$ cat config.mk
export PLATFORM = asap7
export DESIGN_NAME = divider_seq_flat
export DESIGN_NICKNAME = d
export VERILOG_FILES = /design/src/rtl/divider_seq_pkg.sv /design/src/rtl/divider_seq_if.sv /design/src/rtl/divider_seq_step.sv /design/src/rtl/divider_seq.sv /design/src/flat_wrapper.sv
export SDC_FILE = /design/constraint.sdc
export NUM_CORES = 1
export LEC_CHECK = 0
export BUFFER_PORTS_ARGS = -buffer_cell BUFx2_ASAP7_75t_R
export CAP_MARGIN = 15
export CORE_MARGIN = 1.5
export CORE_UTILIZATION = 62
export CORNER = TC
export DETAILED_ROUTE_END_ITERATION = 8
export PLACE_DENSITY = 0.94
export SLEW_MARGIN = 20
export SYNTH_ARGS = -nofsm -noshare
export SYNTH_HDL_FRONTEND = slang
export SYNTH_SLANG_ARGS = --single-unit
$ cat constraint.sdc
# times in ps, capacitances in fF
create_clock -name clk -period 840 [get_ports clk]
set_clock_uncertainty 15 [all_clocks]
set_input_delay 42 -clock clk [delete_from_list [all_inputs] [get_ports clk]]
set_output_delay 42 -clock clk [all_outputs]
set_load 0.5 [all_outputs]
$ cat src/rtl/divider_seq_pkg.sv
// Shared definitions for the sequential restoring divider: FSM states and default width.
package divider_seq_pkg;

    localparam int DEFAULT_WIDTH = 32;

    typedef enum logic [1:0] {
        IDLE = 2'd0,
        CALC = 2'd1,
        DONE = 2'd2
    } div_state_t;

endpackage

$ cat src/rtl/divider_seq_if.sv
// Operand/result handshake bundle between a divider client (master) and the divider (slave).
interface divider_seq_if
    import divider_seq_pkg::*;
#(
    parameter int WIDTH = DEFAULT_WIDTH
);

    logic             in_valid;
    logic             in_ready;
    logic             is_signed;
    logic [WIDTH-1:0] dividend;
    logic [WIDTH-1:0] divisor;
    logic             flush;
    logic             out_valid;
    logic             out_ready;
    logic [WIDTH-1:0] quotient;
    logic [WIDTH-1:0] remainder;

    modport master (
        output in_valid, is_signed, dividend, divisor, flush, out_ready,
        input  in_ready, out_valid, quotient, remainder
    );

    modport slave (
        input  in_valid, is_signed, dividend, divisor, flush, out_ready,
        output in_ready, out_valid, quotient, remainder
    );

endinterface

$ cat src/rtl/divider_seq_step.sv
// One combinational restoring-division step on unsigned magnitudes.
module div_step
    import divider_seq_pkg::*;
#(
    parameter int WIDTH = DEFAULT_WIDTH
) (
    input  logic [WIDTH-1:0] rem_in,
    input  logic             next_bit,
    input  logic [WIDTH-1:0] divisor,
    output logic [WIDTH-1:0] rem_out,
    output logic             q_bit
);

    logic [WIDTH:0] shifted;
    logic [WIDTH:0] diff;

    // The partial remainder is always below the divisor, so the MSB of the
    // WIDTH+1 bit difference is exactly the borrow of the trial subtraction.
    assign shifted = {rem_in, next_bit};
    assign diff    = shifted - {1'b0, divisor};
    assign q_bit   = ~diff[WIDTH];
    assign rem_out = diff[WIDTH] ? shifted[WIDTH-1:0] : diff[WIDTH-1:0];

endmodule

$ cat src/rtl/divider_seq.sv
// Multi-cycle signed/unsigned integer divider, one restoring step per clock.
module divider_seq
    import divider_seq_pkg::*;
#(
    parameter int WIDTH = DEFAULT_WIDTH
) (
    input  logic           clk,
    input  logic           rst_n,
    divider_seq_if.slave   bus
);

    localparam int               CW      = $clog2(WIDTH) + 1;
    localparam logic [CW-1:0]    LAST    = CW'(WIDTH - 1);
    localparam logic [WIDTH-1:0] MIN_NEG = {1'b1, {(WIDTH-1){1'b0}}};

    div_state_t       state;
    logic [CW-1:0]    count;
    logic [WIDTH-1:0] work;
    logic [WIDTH-1:0] part_rem;
    logic [WIDTH-1:0] dsr_mag;
    logic             q_neg;
    logic             r_neg;
    logic [WIDTH-1:0] quo_reg;
    logic [WIDTH-1:0] rem_reg;

    logic             dvd_neg_in;
    logic             dsr_neg_in;
    logic [WIDTH-1:0] dvd_mag_in;
    logic [WIDTH-1:0] dsr_mag_in;
    logic             overflow_in;
    logic [WIDTH-1:0] step_rem;
    logic             step_q;
    logic [WIDTH-1:0] next_work;

    always_comb begin
        dvd_neg_in  = bus.is_signed & bus.dividend[WIDTH-1];
        dsr_neg_in  = bus.is_signed & bus.divisor[WIDTH-1];
        dvd_mag_in  = dvd_neg_in ? -bus.dividend : bus.dividend;
        dsr_mag_in  = dsr_neg_in ? -bus.divisor : bus.divisor;
        overflow_in = bus.is_signed && (bus.dividend == MIN_NEG) && (&bus.divisor);
    end

    div_step #(.WIDTH(WIDTH)) u_step (
        .rem_in   (part_rem),
        .next_bit (work[WIDTH-1]),
        .divisor  (dsr_mag),
        .rem_out  (step_rem),
        .q_bit    (step_q)
    );

    // Dividend bits leave the top of work while quotient bits enter at the bottom.
    assign next_work = {work[WIDTH-2:0], step_q};

    always_ff @(posedge clk or negedge rst_n) begin
        if (!rst_n) begin
            state    <= IDLE;
            count    <= '0;
            work     <= '0;
            part_rem <= '0;
            dsr_mag  <= '0;
            q_neg    <= 1'b0;
            r_neg    <= 1'b0;
            quo_reg  <= '0;
            rem_reg  <= '0;
        end else if (bus.flush) begin
            state <= IDLE;
            count <= '0;
        end else begin
            case (state)
                IDLE: begin
                    if (bus.in_valid) begin
                        if (bus.divisor == '0) begin
                            quo_reg <= '1;
                            rem_reg <= bus.dividend;
                            state   <= DONE;
                        end else if (overflow_in) begin
                            quo_reg <= bus.dividend;
                            rem_reg <= '0;
                            state   <= DONE;
                        end else begin
                            work     <= dvd_mag_in;
                            part_rem <= '0;
                            dsr_mag  <= dsr_mag_in;
                            q_neg    <= dvd_neg_in ^ dsr_neg_in;
                            r_neg    <= dvd_neg_in;
                            count    <= '0;
                            state    <= CALC;
                        end
                    end
                end
                CALC: begin
                    work     <= next_work;
                    part_rem <= step_rem;
                    // The last step's result is sign-corrected on the same edge it is produced.
                    if (count == LAST) begin
                        quo_reg <= q_neg ? -next_work : next_work;
                        rem_reg <= r_neg ? -step_rem : step_rem;
                        state   <= DONE;
                    end else begin
                        count <= count + 1'b1;
                    end
                end
                DONE: begin
                    if (bus.out_ready) begin
                        state <= IDLE;
                    end
                end
                default: state <= IDLE;
            endcase
        end
    end

    assign bus.in_ready  = (state == IDLE);
    assign bus.out_valid = (state == DONE);
    assign bus.quotient  = quo_reg;
    assign bus.remainder = rem_reg;

endmodule

$ cat src/flat_wrapper.sv
// flat-port wrapper written by rule: the top's interface ports become plain ports
module divider_seq_flat import divider_seq_pkg::*;
#(
    parameter int WIDTH = DEFAULT_WIDTH
)
  (clk, rst_n, bus_in_valid, bus_is_signed, bus_dividend, bus_divisor, bus_flush, bus_out_ready, bus_in_ready, bus_out_valid, bus_quotient, bus_remainder);
  divider_seq_if #(.WIDTH(WIDTH)) bus_i ();
  input  logic clk;
  input  logic rst_n;
  input wire logic [$bits(bus_i.in_valid)-1:0] bus_in_valid;
  input wire logic [$bits(bus_i.is_signed)-1:0] bus_is_signed;
  input wire logic [$bits(bus_i.dividend)-1:0] bus_dividend;
  input wire logic [$bits(bus_i.divisor)-1:0] bus_divisor;
  input wire logic [$bits(bus_i.flush)-1:0] bus_flush;
  input wire logic [$bits(bus_i.out_ready)-1:0] bus_out_ready;
  output wire logic [$bits(bus_i.in_ready)-1:0] bus_in_ready;
  output wire logic [$bits(bus_i.out_valid)-1:0] bus_out_valid;
  output wire logic [$bits(bus_i.quotient)-1:0] bus_quotient;
  output wire logic [$bits(bus_i.remainder)-1:0] bus_remainder;
  assign bus_i.in_valid = bus_in_valid;
  assign bus_i.is_signed = bus_is_signed;
  assign bus_i.dividend = bus_dividend;
  assign bus_i.divisor = bus_divisor;
  assign bus_i.flush = bus_flush;
  assign bus_i.out_ready = bus_out_ready;
  assign bus_in_ready = bus_i.in_ready;
  assign bus_out_valid = bus_i.out_valid;
  assign bus_quotient = bus_i.quotient;
  assign bus_remainder = bus_i.remainder;
  divider_seq #(.WIDTH(WIDTH)) u_core (.clk(clk), .rst_n(rst_n), .bus(bus_i));
endmodule
==> impl_metrics.csv, run 1 <==
group,metric,value,unit
timing,whs,3.880,ps
route,vias_per_cell,8.516,
clock_tree,h-tree-depth,4,
floorplan,initial_core_util,63.15,%
floorplan,ioPinCount,136,
critical_path,crit_required,893,ps
grt,grt_max_degree,108,
critical_path,crit_type,"reg -> reg",
logic_synthesis,synth_seq_cells,170,
logic_synthesis,yosys_warnings,1,
clock_tree,cts_setup_buffers,0,
cells_and_area,multi_input_area,144.4,µm²
timing,tns,0,ps
floorplan,rows,69,
critical_path,worst_setup_path_start_kind,"flop",
cells_and_area,register_area,64.44,µm²
route,wire_per_inst,2.662,µm
timing,drv_slew,0,
logic_synthesis,synth_top_area_share,28.98,%
run,drv_cap,0,
cells_and_area,fillers,1489,
critical_path,path_buf_inv,1,
timing,rsz0062_at_grt,"false",
floorplan,die_y,21.94,µm
timing,finalSetupViolations,0,
timing,hold_viol_final,0,
critical_path,timing.rr.start,"u_core.dsr_mag[0]$_DFFE_PN0P_",
cells_and_area,layout_commonest_cell,"BUFx2",
grt,grt_pass1_wl,8.634,mm
clock_tree,cts-buffers-inserted,17,
place,routabilityCongestion,0.6437,
route,dr_total_vias,18620,
critical_path,worstPathArrival,806,ps
run_status,outcome,"finished, final reports clean",
clock_tree,clk_latency,91,ps
hold_path,min_from,"bus_dividend[8]",
grt,track_usage,13.86,%
timing,relSlewSlack,34.29,%
clock_tree,clockRootBuffer,"BUFx4",
route,firstDrtPassIters,4,
hold_path,hold_class,"in -> reg",
cells_and_area,syn2layout_area_growth,12.41,%
place,port-buffer-count,135,
logic_synthesis,synth.area.top_cells,"DFFASRHQNx1 (29%), XNOR2x2 (8.5%), NAND2x1 (5.5%), AO21x1 (5.4%), OA21x2 (5.3%)",
cells_and_area,nets,2107,
clock_tree,cts_buffer_depth,2,
clock_tree,cts_tree,"done",
route,wl,5.819,mm
grt,overflow,0,
critical_path,critPathMaxStageDelay,85,ps
logic_synthesis,synthCells,1710,
timing,clock.fmax,1327,MHz
logic_synthesis,yosys.area.top_type,"DFFASRHQNx1",
timing,worstMarginPinSlew,210.3,ps
logic_synthesis,synth-async-reset-ratio,100.0,%
logic_synthesis,synthFlopType,"DFFASRHQNx1",
cells_and_area,layout_common_cells,"BUFx2 (221), DFFASRHQNx1 (170), TIEHIx1 (170)",
critical_path,cp_top_family,"compound AO/OA/AOI/OAI gates",
clock_tree,cts.sinks,170,
route,ant_nets,0,
place,dp_hpwl,4.268,mm
logic_synthesis,ys_types,42,
pwr,peakVddDrop,1.418,mV
timing,post-route-period-util,89.72,%
floorplan,die_w,21.94,µm
floorplan,fp.coreArea,352.1,µm²
pwr,p_per_area,3078,nW/µm²
logic_synthesis,yosysSeqAreaShare,28.98,%
critical_path,worstPathMaxFanout,32,
logic_synthesis,synth_area,222.3,µm²
critical_path,setup.worst_path.start,"u_core.dsr_mag[0]$_DFFE_PN0P_",
critical_path,worstSetupEndpointType,"flop",
floorplan,dieArea,481.2,µm²
timing,fin_crit,753.6,ps
cells_and_area,antenna_cells,0,
route,drt_iter0_markers,536,
clock_tree,clkTransAtPathRegs,21,ps
logic_synthesis,syn_area_per_cell,0.1300,µm²
critical_path,cp_cell_sequence,"INVx1 -> AND2x2 -> FAx1 -> MAJx2 -> MAJx2 -> AO21x1 -> AOI21x1 -> OA21x2 -> XNOR2x2 -> AO221x1 -> OA211x2 -> AND4x1 -> AND5x1 -> OA21x2 -> OA31x2",
critical_path,cpMaxStageDelayCell,"XNOR2x2",
route,drc,0,
cells_and_area,drive_gt1_share,40.04,%
pwr,leakagePower,205.0,nW
grt,grt_pass1_vias,16050,
clock_tree,hold_buffers,81,
cell families after synthesis:
logic type | synth area share (%)
adder cells (fa/ha/maj) | 0.3869
flip-flops | 28.98
AO/OA/AOI/OAI | 28.37
AND/OR/NAND/NOR | 24.34
buffers and inverters | 6.072
other | 0.01967
XOR/XNOR | 11.83
area by class of cell:
class / instances / area share, %
Clock buffer: 18 / 1.377
Clock inverter: 13 / 0.7117
Inverter: 132 / 2.316
Multi-Input combinational cell: 1304 / 57.76
Sequential cell: 170 / 25.78
Tap cell: 138 / 1.610
Tie cell: 170 / 2.975
Timing Repair Buffer: 241 / 7.472
final timing paths:
kind / endpoint / slack, ps / depth (start not counted)
max: u_core.bus.remainder[27]$_DFFE_PN0P_ / 86 / 15
max reg2reg: u_core.bus.remainder[27]$_DFFE_PN0P_ / 86 / 15
min: u_core.bus.quotient[8]$_DFFE_PN0P_ / 4 / 5
max in group asynchronous: u_core.dsr_mag[23]$_DFFE_PN0P_ / 681 / 6
min in group asynchronous: u_core.bus.quotient[10]$_DFFE_PN0P_ / 6 / 5
min reg2reg: u_core.count[5]$_DFFE_PN0P_ / 40 / 1
synthesized netlist by cell type, drive strengths merged (4+ instances only):
| master | instances |
|---|---|
| AOI22 | 9 |
| AO221 | 35 |
| OA31 | 9 |
| INV | 132 |
| OAI22 | 4 |
| AND3 | 104 |
| OR5 | 15 |
| AO22 | 15 |
| MAJ | 5 |
| NOR3 | 5 |
| AND5 | 12 |
| AND4 | 40 |
| DFFASRHQN | 170 |
| OR4 | 18 |
| AOI211 | 9 |
| AO21 | 136 |
| OA22 | 4 |
| BUF | 103 |
| OA21 | 116 |
| AO32 | 19 |
| OR2 | 44 |
| OA211 | 72 |
| OR3 | 63 |
| NAND2 | 141 |
| AND2 | 117 |
| AO211 | 5 |
| XNOR2 | 118 |
| AOI21 | 61 |
| NOR2 | 19 |
| NAND3 | 9 |
| AO31 | 9 |
| XOR2 | 46 |
| OAI21 | 42 |
where the power goes:
group          internal (mW)  switching [mW]
Clock                 0.0941           0.103
Combinational          0.158           0.146
Sequential             0.219          0.0494
stage by stage:
stage	area (µm²)	power (mW)	setup slack [ps]	util [%]	cells
3_5_place_dp	237.8	0.5601	111.1	67.55	2067
2_1_floorplan	229.7	0.5160	206.0	-	1879
4_1_cts	249.1	0.7612	102.3	70.74	2179
5_1_grt	249.9	0.7879	71.75	70.99	2186
6_report	249.9	0.7693	86.36	70.99	2186
3_3_place_gp	237.8	0.5545	124.6	67.55	2067
tightest hold or removal path: stages:
cell	delay, ps
BUFx2	15
BUFx2	24
NAND2x1	14
OA211x2	24
AOI21x1	8
state kept, by name, indices dropped and copies added, names as in the netlist:
register and cells:
u_core.work 32, u_core.dsr_mag 32, u_core.r_neg 1, u_core.bus.quotient 32, u_core.state 2, u_core.count 6, u_core.bus.remainder 32, u_core.part_rem 32
u_core.q_neg 1
layer usage:
layer	part of all wire, %	global-route usage [%]	wire length [µm]	vias to the layer above
M3	51	29.51	2966	1989
M5	2.9	2.673	169	6
M2	30	31.39	1744	9889
M4	16	3.645	934	170
M6	0.069	0	4	0
M7	0	0	0	-
M1	-	-	-	6563
(Power assumes the default switching activity.)
==> run 2, diff against run 1 <==
Settings changed: PLACE_DENSITY 0.94 to unset, PLACE_DENSITY_LB_ADDON set to 0.3, TNS_END_PERCENT set to 100.
==> run 2 against run 1 <==
Effect of this change:
- clock power up 4%
- final cell count about the same
- sequential power about the same
- global-route usage about the same
- utilization down 0.10 points
- power up 0.36%
- design area down 0.15%
- setup slack better by 2.4 ps
- maximum frequency up 0.32%
- critical path depth unchanged
- sequential cell count unchanged
- combinational power about the same
- critical endpoint unchanged
- largest cell class unchanged
- largest power group unchanged
==> impl_metrics.csv, run 2 (synthesized netlist as in run 1, its figures left out) <==
group,metric,value,unit
place,port-buffer-count,135,
floorplan,dieArea,481.2,µm²
route,m2Wirelength,1.794,mm
timing,hold_viol_final,0,
cells_and_area,syn2layout_area_growth,12.25,%
clock_tree,h-tree-depth,4,
route,wl_m4,795,µm
clock_tree,clk_latency,90,ps
critical_path,r2r-end,"u_core.bus.remainder[27]$_DFFE_PN0P_",
timing,finalSetupViolations,0,
critical_path,worstSetupEndpointType,"flop",
route,wl_m3,2.887,mm
grt,track_usage,13.84,%
run_status,outcome,"finished, final reports clean",
grt,overflow,0,
timing,post-route-period-util,89.44,%
timing,rsz0062_at_grt,"false",
pwr,peakVddDrop,1.358,mV
cells_and_area,antenna_cells,0,
clock_tree,clkTransAtPathRegs,22,ps
timing,tns,0,ps
timing,fin_crit,751.3,ps
clock_tree,cts-buffers-inserted,17,
place,routabilityCongestion,0.6577,
critical_path,rr_worst_depth,15,
clock_tree,clockRootBuffer,"BUFx4",
cells_and_area,nets,2105,
pwr,leakagePower,204.8,nW
grt,grt_pass1_wl,8.626,mm
hold_path,hold_class,"in -> async",
route,ant_nets,0,
critical_path,cp_cell_sequence,"INVx1 -> AND2x2 -> FAx1 -> MAJx2 -> MAJx2 -> AO21x1 -> AOI21x1 -> OA21x2 -> XNOR2x2 -> AO211x2 -> AND3x1 -> AND4x1 -> AND5x1 -> OA21x2 -> OA31x2",
floorplan,ioPinCount,136,
grt,grt_pass1_vias,16090,
critical_path,setup.worst_path.start,"u_core.dsr_mag[0]$_DFFE_PN0P_",
clock_tree,cts_setup_buffers,0,
route,vias_per_cell,8.334,
timing,clock.fmax,1331,MHz
pwr,p_per_area,3093,nW/µm²
critical_path,cpMaxStageDelayCell,"XNOR2x2",
route,dr_total_vias,18210,
grt,grt_max_degree,107,
route,firstDrtPassIters,5,
critical_path,crit_required,894,ps
floorplan,rows,69,
critical_path,crit_end,"u_core.bus.remainder[27]$_DFFE_PN0P_",
route,drt_iter0_markers,533,
cells_and_area,layout_commonest_cell,"BUFx2",
floorplan,die_y,21.94,µm
clock_tree,cts_buffer_depth,2,
timing,drv_slew,0,
route,drc,0,
run,drv_cap,0,
timing,relSlewSlack,23.25,%
cells_and_area,drive_gt1_share,40.01,%
timing,worstMarginPinSlew,245.6,ps
critical_path,crit_type,"reg -> reg",
floorplan,die_w,21.94,µm
critical_path,worstPathMaxFanout,33,
clock_tree,cts_tree,"done",
pwr,finalPower,0.7720,mW
critical_path,timing.rr.start,"u_core.dsr_mag[0]$_DFFE_PN0P_",
critical_path,r2r_slack,89,ps
place,dp_hpwl,4.263,mm
critical_path,worst_setup_path_start_kind,"flop",
critical_path,critPathMaxStageDelay,87,ps
critical_path,worstPathArrival,805,ps
route,wl,5.637,mm
route,wire_per_inst,2.580,µm
clock_tree,cts.sinks,170,
floorplan,initial_core_util,63.15,%
cells_and_area,layout_common_cells,"BUFx2 (223), DFFASRHQNx1 (170), TIEHIx1 (170)",
floorplan,fp.coreArea,352.1,µm²
==> run 2: changes by cell type in the layout (fill, tap and decap cells not counted), moves of 2 or more <==
cell | before | now
BUFx10 | 16 | 20
BUFx2 | 221 | 223
BUFx6f | 6 | 3
CKINVDCx5p33 | 2 | 0
INVx6 | 3 | 1
INVx8 | 2 | 0
==> run 2: routing by layer <==
metal	vias to the layer above	track usage, %	part of all wire (%)
M1	6560	-	-
M2	9858	31.53	32
M3	1632	29.49	51
M4	158	2.778	14
M5	2	3.280	2.8
M6	0	0	0
M7	-	0.02340	0
==> run 2: repair_timing <==
action,CTS,global route
hold buffers,84,3
hold endpoints to repair,140,3
setup endpoints to repair,0,0
==> run 2: metrics by stage <==
stage | instances | hold WS, ps | instance area (µm²) | setup slack (ps) | util (%)
floorplan | 1879 | 5.837 | 229.7 | 206.0 | -
global placement | 2065 | 39.70 | 237.6 | 121.3 | 67.49
detailed placement | 2065 | 40.54 | 237.6 | 107.7 | 67.49
CTS | 2181 | 0.1961 | 248.9 | 102.8 | 70.70
global route | 2185 | 0.3823 | 249.6 | 72.61 | 70.88
finish | 2185 | 0.02469 | 249.6 | 88.74 | 70.88
==> run 2: worst max-delay path, delay by kind of cell (launching register included) <==
kind,cells,cell delay (ps)
compound gates,6,241
xor+xnor,1,87
fa+ha+maj,3,94
buf+inv,1,26
flops,1,82
simple gates,4,171
==> run 2: how the worst min path moves through the flow <==
stage,endpoint,cells past startpoint
floorplan,u_core.bus.quotient[0]$_DFFE_PN0P_,0
global placement,u_core.count[5]$_DFFE_PN0P_,1
detailed placement,u_core.count[5]$_DFFE_PN0P_,1
CTS,u_core.dsr_mag[16]$_DFFE_PN0P_,4
global route,u_core.count[5]$_DFFE_PN0P_,4
finish,u_core.part_rem[11]$_DFFE_PN0P_,5
==> run 2: where the power goes <==
group	switching (mW)	internal [mW]
Sequential	0.0465	0.219
Clock	0.0946	0.110
Combinational	0.144	0.158
Total	0.285	0.487
==> run 2: layout make-up <==
class / count / area [µm²]
tie cells: 170 / 7.436
repair buffers: 239 / 18.46
inverters: 132 / 5.788
flip-flops and latches: 170 / 64.44
clock inverters: 8 / 0.6998
clock buffers: 24 / 4.374
well taps: 138 / 4.024
fillers: 1834 / 102.5
multi-input cells: 1304 / 144.4
==> run 3, diff against run 2 <==
Settings changed: ABC_AREA set to 1, CORE_UTILIZATION 62 to 63, REMOVE_ABC_BUFFERS set to 1, SYNTH_HIERARCHICAL set to 1, SYNTH_MINIMUM_KEEP_SIZE set to 0.
==> run 3 against run 2 <==
Effect of this change:
- register-to-register slack better by 41 ps
- critical path depth increased by 6
- synthesized area increased by 23%
==> impl_metrics.csv, run 3 <==
group,metric,value,unit
critical_path,crit_cells,21,
cells_and_area,drive_gt1_share,23.66,%
grt,grt_max_degree,107,
route,firstDrtPassIters,4,
place,port-buffer-count,135,
pwr,leakagePower,214.9,nW
timing,fin_crit,710.2,ps
timing,hold_viol_final,0,
place,dp_cells,2716,
floorplan,rows,76,
floorplan,fp.coreArea,426.6,µm²
grt,overflow,0,
logic_synthesis,synthCells,2356,
place,pre_cts_slack,131.9,ps
timing,post-route-period-util,84.54,%
timing,setup_slack,129.8,ps
critical_path,worstPathMaxFanout,17,
critical_path,worstPathArrival,765,ps
pwr,p_per_area,7478,nW/µm²
route,drc,0,
critical_path,worstSetupEndpointType,"flop",
logic_synthesis,ys_types,38,
pwr,seq_power_share,16.5,%
cells_and_area,layout_common_cells,"OAI21x1 (388), INVx1 (343), NAND2x1 (302)",
clock_tree,clk_latency,94,ps
floorplan,dieArea,568.5,µm²
cells_and_area,layout_commonest_cell,"OAI21x1",
place,placed_area,288.0,µm²
pwr,clock_power_share,9.7,%
cells_and_area,design_area,304.0,µm²
cells_and_area,finalNonFillerCells,2882,
clock_tree,cts.sinks,170,
clock_tree,cts_buffer_depth,2,
critical_path,crit_type,"reg -> reg",
run_status,outcome,"finished, final reports clean",
logic_synthesis,synthFlopType,"DFFASRHQNx1",
route,wl_m4,868,µm
clock_tree,cts-buffers-inserted,17,
critical_path,cp_top_family,"simple AND/OR/NAND/NOR gates",
critical_path,path_buf_inv,2,
route,wl_m3,3.290,mm
critical_path,worst_setup_path_start_kind,"flop",
clock_tree,clkTransAtPathRegs,17,ps
logic_synthesis,yosys.area.top_type,"DFFASRHQNx1",
logic_synthesis,syn_area_per_cell,0.1162,µm²
logic_synthesis,yosysSeqAreaShare,23.55,%
logic_synthesis,synth_area,273.7,µm²
floorplan,ioPinCount,136,
timing,drv_slew,0,
route,wl,6.589,mm
clock_tree,h-tree-depth,4,
timing,relSlewSlack,22.56,%
pwr,p_int,1.067,mW
clock_tree,cts_tree,"done",
critical_path,critPathMaxStageDelay,90,ps
route,ant_nets,0,
hold_path,holdPathStages,5,
critical_path,rr_worst_depth,21,
grt,grt_pass1_wl,10.23,mm
route,drt_iter0_markers,397,
critical_path,cp_cell_sequence,"INVx1 -> NOR2x1 -> FAx1 -> NAND2x1 -> AOI21x1 -> NAND2x1 -> AOI21x1 -> OAI21x1 -> NAND3x1 -> AOI21x1 -> NOR2x1 -> NOR2x1 -> NAND2x1 -> NOR2x1 -> NAND2x1 -> INVx1 -> AOI21x1 -> OAI21x1 -> AOI21x1 -> NOR2x1 -> OAI21x1",
logic_synthesis,synth-async-reset-ratio,100.0,%
hold_path,hold_class,"in -> reg",
timing,finalSetupViolations,0,
floorplan,die_w,23.84,µm
logic_synthesis,synth_seq_cells,170,
route,m2Wirelength,2.248,mm
run,drv_cap,0,
pwr,pwr-share-comb,73.7,%
route,dr_total_vias,21640,
cells_and_area,antenna_cells,0,
floorplan,initial_core_util,64.16,%
clock_tree,cts_setup_buffers,0,
clock_tree,clockRootBuffer,"BUFx4",
timing,clock.fmax,1408,MHz
logic_synthesis,synth_top_cells_by_count,"OAI21x1 (388), INVx1 (344), NAND2x1 (302)",
timing,worstMarginPinSlew,247.8,ps
pwr,switching_share,53.05,%
timing,rsz0062_at_grt,"false",
critical_path,crit_required,895,ps
pwr,peakVddDrop,3.248,mV
pwr,switchingPower,1.206,mW
grt,track_usage,14.08,%
logic_synthesis,synth_top_area_share,23.55,%
cells_and_area,nets,2788,
grt,grt_pass1_vias,19490,
logic_synthesis,yosys_warnings,34,
critical_path,cpMaxStageDelayCell,"NAND3x1",
route,wire_per_inst,2.286,µm
place,dp_hpwl,5.037,mm
place,routabilityCongestion,0.6240,
route,vias_per_cell,7.510,
logic_synthesis,synth.most_common_cell,"OAI21x1",
cells_and_area,syn2layout_area_growth,11.06,%
logic_synthesis,synth.area.top_cells,"DFFASRHQNx1 (24%), OAI21x1 (17%), NAND2x1 (9.7%), NOR2x1 (8.4%), AOI21x1 (7.3%)",
floorplan,die_y,23.84,µm
[run 3: path summary, 6_finish.rpt]
path	startpoint	endpoint	slack, ps
min reg2reg	u_core/count[3]$_DFFE_PN0P_	u_core/count[3]$_DFFE_PN0P_	41
min	bus_divisor[26]	u_core/dsr_mag[26]$_DFFE_PN0P_	7
max	u_core/work[31]$_DFFE_PN0P_	u_core/bus.remainder[28]$_DFFE_PN0P_	130
max in group asynchronous	rst_n	u_core/part_rem[18]$_DFFE_PN0P_	718
min in group asynchronous	rst_n	u_core/work[27]$_DFFE_PN0P_	15
max reg2reg	u_core/work[31]$_DFFE_PN0P_	u_core/bus.remainder[28]$_DFFE_PN0P_	130
[run 3: final cells by class]
type / instances / area [µm²]
multi-input cells: 1720 / 184.4
fillers: 2207 / 122.6
flip-flops and latches: 170 / 64.44
repair buffers: 288 / 22.07
inverters: 350 / 15.44
tie cells: 170 / 7.436
clock buffers: 27 / 4.986
well taps: 152 / 4.432
clock inverters: 5 / 0.7290
[run 3: cell families after synthesis]
kind of cell / share of synthesized area, %
AOI/OAI and AO/OA: 30.92
xor gates and xnor gates: 6.867
adders and majority gates: 0.07458
buffers and inverters: 9.056
DFF: 23.55
other: 0.01598
and+or+nand+nor: 29.52
[run 3: power by group through the flow]
stage | Combinational (mW) | Clock (mW) | Sequential (mW)
global placement | 1.62 | 0 | 0.379
finish | 1.68 | 0.222 | 0.376
global route | 1.75 | 0.230 | 0.380
floorplan | 1.42 | 0 | 0.373
detailed placement | 1.65 | 0 | 0.381
CTS | 1.66 | 0.222 | 0.376
[run 3: metrics by stage]
stage / hold WS (ps) / util (%) / total power [mW] / setup TNS, ps
3_3_place_gp: 40.68 / 67.50 / 2.003 / 0
3_5_place_dp: 41.54 / 67.50 / 2.027 / 0
5_1_grt: 0.1773 / 71.25 / 2.357 / 0
4_1_cts: 0.5590 / 71.07 / 2.260 / 0
2_1_floorplan: 5.837 / - / 1.796 / -70622
6_report: 6.549 / 71.25 / 2.273 / 0
[run 3: worst min-delay path, stage by stage]
cell and delay (ps):
BUFx2 13, BUFx2 21, BUFx2 21, XOR2x2 23, OAI21x1 9
[run 3: what timing repair did]
| item | 4_1_cts | 5_1_grt |
|---|---|---|
| setup endpoints to repair | 0 | 0 |
| hold endpoints to repair | 163 | 3 |
| hold buffers | 129 | 3 |
[run 3: routing by layer]
metal | vias up | GRT usage (%) | part of all wire [%]
M1 | 8090 | - | -
M4 | 151 | 3.711 | 13
M5 | 0 | 2.729 | 2.8
M7 | - | 0 | 0
M2 | 11810 | 33.14 | 34
M3 | 1591 | 28.95 | 50
M6 | 0 | 0 | 0
